`config.mk`:
```
export PLATFORM = asap7
export DESIGN_NAME = imem_loader
export DESIGN_NICKNAME = d
export VERILOG_FILES = /design/src/rtl/imem_loader.sv
export SDC_FILE = /design/constraint.sdc
export NUM_CORES = 1
export LEC_CHECK = 0
export BUFFER_PORTS_ARGS = -buffer_cell BUFx2_ASAP7_75t_R
export CORE_MARGIN = 1.2
export CORE_UTILIZATION = 44
export CORNER = TC
export CTS_CLUSTER_DIAMETER = 50
export DETAILED_ROUTE_END_ITERATION = 16
export MAX_ROUTING_LAYER = M5
export PLACE_DENSITY = 0.63
export SLEW_MARGIN = 20
export SYNTH_ARGS = -nofsm -noshare
export SYNTH_HDL_FRONTEND = slang
export SYNTH_SLANG_ARGS = --single-unit
```
`constraint.sdc`:
```
# times in ps, capacitances in fF
create_clock -name Clk -period 480 [get_ports Clk]
set_clock_uncertainty 10 [all_clocks]
set_input_delay 72 -clock Clk [delete_from_list [all_inputs] [get_ports Clk]]
set_output_delay 72 -clock Clk [all_outputs]
set_load 0.5 [all_outputs]
```
`src/rtl/imem_loader.sv`:
```
// imem_loader: boot loader that assembles a big-endian byte stream into 32-bit instruction-memory words and holds the core until done.
// Latency: im_we one cycle after a word's 4th byte; done/err visible the cycle after the final state transition (FLUSH or checksum).
// Backpressure: in_ready low in FLUSH/DONE/ERR; optional trailer checksum enabled by LOADER_CHECKSUM_EN.
module imem_loader #(
    parameter int ADDR_W = 10
) (
    input  logic              Clk,
    input  logic              Reset,
    input  logic              start,
    input  logic              in_valid,
    input  logic [7:0]        in_data,
    output logic              in_ready,
    output logic              im_we,
    output logic [ADDR_W-1:0] im_addr,
    output logic [31:0]       im_wdata,
    output logic              cpu_hold,
    output logic              done,
    output logic              err
);

    typedef enum logic [2:0] {
        S_LEN_HI,
        S_LEN_LO,
        S_DATA,
        S_FLUSH,
        S_SUM,
        S_DONE,
        S_ERR
    } state_t;

    localparam int CW = ADDR_W + 1;
    localparam logic [16:0] MAX_WORDS = 17'(1) << ADDR_W;

    state_t          state_q;
    state_t          state_d;
    logic [7:0]      len_hi_q;
    logic [15:0]     n_q;
    logic [1:0]      byte_cnt_q;
    logic [23:0]     asm_q;
    logic [CW-1:0]   word_cnt_q;
    logic [15:0]     n_in;
    logic            last_word;
    logic            accept;
    logic            restart;
`ifdef LOADER_CHECKSUM_EN
    logic [7:0]      xor_q;
`endif

    assign accept    = in_valid && in_ready;
    assign restart   = start && (state_q == S_DONE || state_q == S_ERR);
    assign n_in      = {len_hi_q, in_data};
    // Word counter is one bit wider than the address so N = 2^ADDR_W terminates cleanly.
    assign last_word = (17'(word_cnt_q) + 17'd1) == {1'b0, n_q};

    always_ff @(posedge Clk) begin
        if (Reset) begin
            state_q <= S_LEN_HI;
        end else begin
            state_q <= state_d;
        end
    end

    always_comb begin
        state_d  = state_q;
        in_ready = 1'b0;
        cpu_hold = 1'b1;
        done     = 1'b0;
        err      = 1'b0;
        case (state_q)
            S_LEN_HI: begin
                in_ready = 1'b1;
                if (in_valid) begin
                    state_d = S_LEN_LO;
                end
            end
            S_LEN_LO: begin
                in_ready = 1'b1;
                if (in_valid) begin
                    if ({1'b0, n_in} > MAX_WORDS) begin
                        state_d = S_ERR;
                    end else if (n_in == 16'd0) begin
`ifdef LOADER_CHECKSUM_EN
                        state_d = S_SUM;
`else
                        state_d = S_DONE;
`endif
                    end else begin
                        state_d = S_DATA;
                    end
                end
            end
            S_DATA: begin
                in_ready = 1'b1;
                if (in_valid && byte_cnt_q == 2'd3 && last_word) begin
`ifdef LOADER_CHECKSUM_EN
                    state_d = S_SUM;
`else
                    state_d = S_FLUSH;
`endif
                end
            end
            S_FLUSH: begin
                state_d = S_DONE;
            end
`ifdef LOADER_CHECKSUM_EN
            S_SUM: begin
                in_ready = 1'b1;
                if (in_valid) begin
                    state_d = (in_data == xor_q) ? S_DONE : S_ERR;
                end
            end
`endif
            S_DONE: begin
                cpu_hold = 1'b0;
                done     = 1'b1;
                if (start) begin
                    state_d = S_LEN_HI;
                end
            end
            S_ERR: begin
                err = 1'b1;
                if (start) begin
                    state_d = S_LEN_HI;
                end
            end
            default: begin
                state_d = S_LEN_HI;
            end
        endcase
    end

    always_ff @(posedge Clk) begin
        if (Reset) begin
            len_hi_q   <= 8'd0;
            n_q        <= 16'd0;
            byte_cnt_q <= 2'd0;
            asm_q      <= 24'd0;
            word_cnt_q <= '0;
            im_we      <= 1'b0;
            im_addr    <= '0;
            im_wdata   <= 32'd0;
        end else begin
            im_we <= 1'b0;
            if (restart) begin
                byte_cnt_q <= 2'd0;
                asm_q      <= 24'd0;
                word_cnt_q <= '0;
            end
            if (accept) begin
                case (state_q)
                    S_LEN_HI: len_hi_q <= in_data;
                    S_LEN_LO: n_q <= n_in;
                    S_DATA: begin
                        byte_cnt_q <= byte_cnt_q + 2'd1;
                        if (byte_cnt_q == 2'd3) begin
                            im_we      <= 1'b1;
                            im_addr    <= word_cnt_q[ADDR_W-1:0];
                            im_wdata   <= {asm_q, in_data};
                            word_cnt_q <= word_cnt_q + CW'(1);
                        end else begin
                            // Older bytes shift toward the MSB, so the first byte lands in [31:24].
                            asm_q <= {asm_q[15:0], in_data};
                        end
                    end
                    default: ;
                endcase
            end
        end
    end

`ifdef LOADER_CHECKSUM_EN
    // Running XOR over length and payload bytes; the trailer itself is compared, not folded in.
    always_ff @(posedge Clk) begin
        if (Reset || restart) begin
            xor_q <= 8'd0;
        end else if (accept && (state_q == S_LEN_HI || state_q == S_LEN_LO || state_q == S_DATA)) begin
            xor_q <= xor_q ^ in_data;
        end
    end
`endif

endmodule

```
==> qor.csv <==
stage,metric,value,unit
clock_tree,cts bufs inserted,9,
logic_synthesis,Post-Syn Instances,532,
critical_path,R2R cell count,8,
logic_synthesis,Seq cells post-synth,107,
layout,number of fill cells,785,
logic_synthesis,Ys Warns,1,
sta,final hold violations,0,
place,RD Place Congestion,0.601,
grt,Global Route Usage Sum,0.0933,
clock_tree,CTS root buf,BUFx4,
layout,Area Growth Syn to Fin,11.6,%
clock_tree,Worst-path clk slew,33,ps
layout,ant diodes,0,
critical_path,CP Capture Type,flip-flop,
sta,Tmin final,387,ps
floorplan,Die Wd,15.1,um
drt,Initial DRT Pass Iterations,4,
critical_path,WP data arrival,431,ps
sta,max-slew violations,0,
sta,setup ws final,93.2,ps
logic_synthesis,Mapped Nets,544,
grt,largest net degree at the start of global routing,48,
clock_tree,Worst-Skew Late Latency,68,ps
floorplan,die area,227,sq um
power_and_ir_drop,power per cell area,7690,nW/um^2
clock_tree,CTS sink count,107,
critical_path,crit start category,flip-flop,
place,Setup WS pre-CTS,94.7,ps
sta,# setup viols final,0,
floorplan,initial core utilization,0.451,
clock_tree,H-tree Lvls,3,
clock_tree,setup bufs post-CTS,0,
floorplan,core area,156,sq um
layout,Multi-input gate area,33.2,sq um
critical_path,critical path type,flip-flop to flip-flop,
floorplan,# IOs,59,
critical_path,worst-path fanout max,13,
sta,setup TNS,0,ps
floorplan,height of the die,15.1,um
layout,fraction of layout cells with a size suffix above 1,0.383,
place,DP HPWL,914,um
clock_tree,CTS tree,built,
hold_path,WHS Path Cells,2,
status,status,"complete, no violations",
layout,post-layout util,0.504,
floorplan,FP Rows,46,
sta,Slew @ Worst Pin,152,ps
power_and_ir_drop,VDD IR max,2.60,mV
logic_synthesis,Synth cell types,25,
clock_tree,# hold bufs at CTS,0,
clock_tree,CTS resizes,0,
sta,RSZ-0062 raised after global routing,false,
layout,Reg area,31.2,sq um
hold_path,Min-Delay Path Class,primary input to flip-flop,
drt,DRT iter0 DRCs,157,
drt,DR vias/cell,6.86,
critical_path,worst path required time,524,ps
place,Port Buf Inserts,58,
clock_tree,clock buffer depth,2,
drt,"antenna viol nets, final",0,
grt,vias in the first global route,4237,
sta,fmax,2590,MHz
drt,Routed WL,1300,um
sta,final period utilization,0.806,
layout,# nets final,584,
logic_synthesis,Mapped Avg Cell Area,0.133,sq um
grt,first-pass GRT wire length,2120,um
logic_synthesis,"Top FF cell, synth",DFFHQNx1,
power_and_ir_drop,Lkg Pwr,77.6,nW
sta,max_slew headroom,0.526,
drt,drc violations,0,
drt,Wirelength per Cell,1.94,um
flow_run,Max-cap violations,0,
drt,Via Count,4588,
grt,total grt overflow,0,
logic_synthesis,"Seq/Total Area, Yosys",0.443,
logic_synthesis,Mapped Area,70.5,sq um
logic_synthesis,asr flop ratio synth,0,
## sequential cells by signal (all words and copies together), names as in the netlist, 2 cells and up
register / count
state_q: 3
len_hi_q: 8
word_cnt_q: 11
byte_cnt_q: 2
asm_q: 24
im_addr: 10
im_wdata: 32
n_q: 16
## stage by stage
step,hold slack (ps),cell area [sq um],power (mW),instances
2_1_floorplan,47.8,70.5,0.397,532
3_3_place_gp,53.1,75.4,0.406,653
3_5_place_dp,52.6,75.4,0.407,653
4_1_cts,21.7,78.7,0.608,669
5_1_grt,19.1,78.7,0.622,669
6_report,23.5,78.7,0.605,669
## synth_stat cells (3+ instances only)
master,instances,area [sq um]
AND2x2,30,2.62
AND3x1,7,0.612
AND4x1,6,0.612
AO21x1,18,1.57
AOI21x1,8,0.933
BUFx2,32,2.33
BUFx3,3,0.262
DFFHQNx1,107,31.2
INVx1,76,3.32
NAND2x1,62,5.42
NOR2x1,10,0.875
OA211x2,63,7.35
OA21x2,20,2.04
OAI21x1,8,0.933
OAI22x1,26,3.79
OR2x2,7,0.612
OR3x1,16,1.40
OR4x1,9,0.919
XNOR2x2,14,2.25
XOR2x2,5,0.802
## cells by family after synthesis
family                    count (synthesis)  share of synthesized area
DFF                                     107                      0.443
and+or+nand+nor                         149                      0.189
buffers and inverters                   112                     0.0860
AOI/OAI and AO/OA                       145                      0.239
xor gates and xnor gates                 19                     0.0432
## final timing paths
kind	startpoint	end	slack, ps
min reg2reg	word_cnt_q[7]$_SDFF_PP0_	word_cnt_q[7]$_SDFF_PP0_	51
max reg2reg	word_cnt_q[0]$_SDFF_PP0_	state_q[2]$_SDFFE_PP0P_	93
min	Reset	word_cnt_q[1]$_SDFF_PP0_	24
max	word_cnt_q[0]$_SDFF_PP0_	state_q[2]$_SDFFE_PP0P_	93
## where the power goes
group | total (mW) | internal (mW) | switching [mW]
logic | 0.0925 | 0.0465 | 0.0459
registers | 0.303 | 0.287 | 0.0162
clock network | 0.210 | 0.116 | 0.0933
total | 0.605 | 0.450 | 0.155
## critical path, cell delays in order (launching register included)
cell and delay, ps:
DFFHQNx1 87, OR4x1 52, BUFx3 36, OR3x1 33
OA211x2 35, AND5x1 23, OA211x2 41, OR4x1 44
OAI21x1 10
## layout by cell type (no fill, tap or decap), drive strengths merged
master,n
OAI21,8
NOR2,10
OR2,7
OA211,63
OR4,9
OAI22,26
AND2,30
NAND2,62
AOI21,8
XOR2,5
OR3,16
BUF,79
OR5,1
AND3,7
OA21,20
AO21,18
AO32,1
INV,76
AND5,1
CKINVDC,2
AOI22,1
DFFHQN,107
XNOR2,14
AND4,6
## routing by layer
layer  routed length [um]  global-route usage  up-vias
M1                      -                   -     1863
M2                    602               0.181     2485
M3                    580               0.129      201
M4                     80              0.0185       39
M5                     36              0.0233        0
M6                      0                   -        0
M7                      0                   -        -
## cell type report
| class | count | share of cell area |
|---|---|---|
| flip-flops and latches | 107 | 0.396 |
| inverters | 76 | 0.0424 |
| clock inverters | 2 | 0.00815 |
| clock buffers | 14 | 0.0335 |
| repair buffers | 65 | 0.0630 |
| multi-input cells | 313 | 0.422 |
| well taps | 92 | 0.0341 |
No activity file was read; power rests on OpenSTA's default activity.
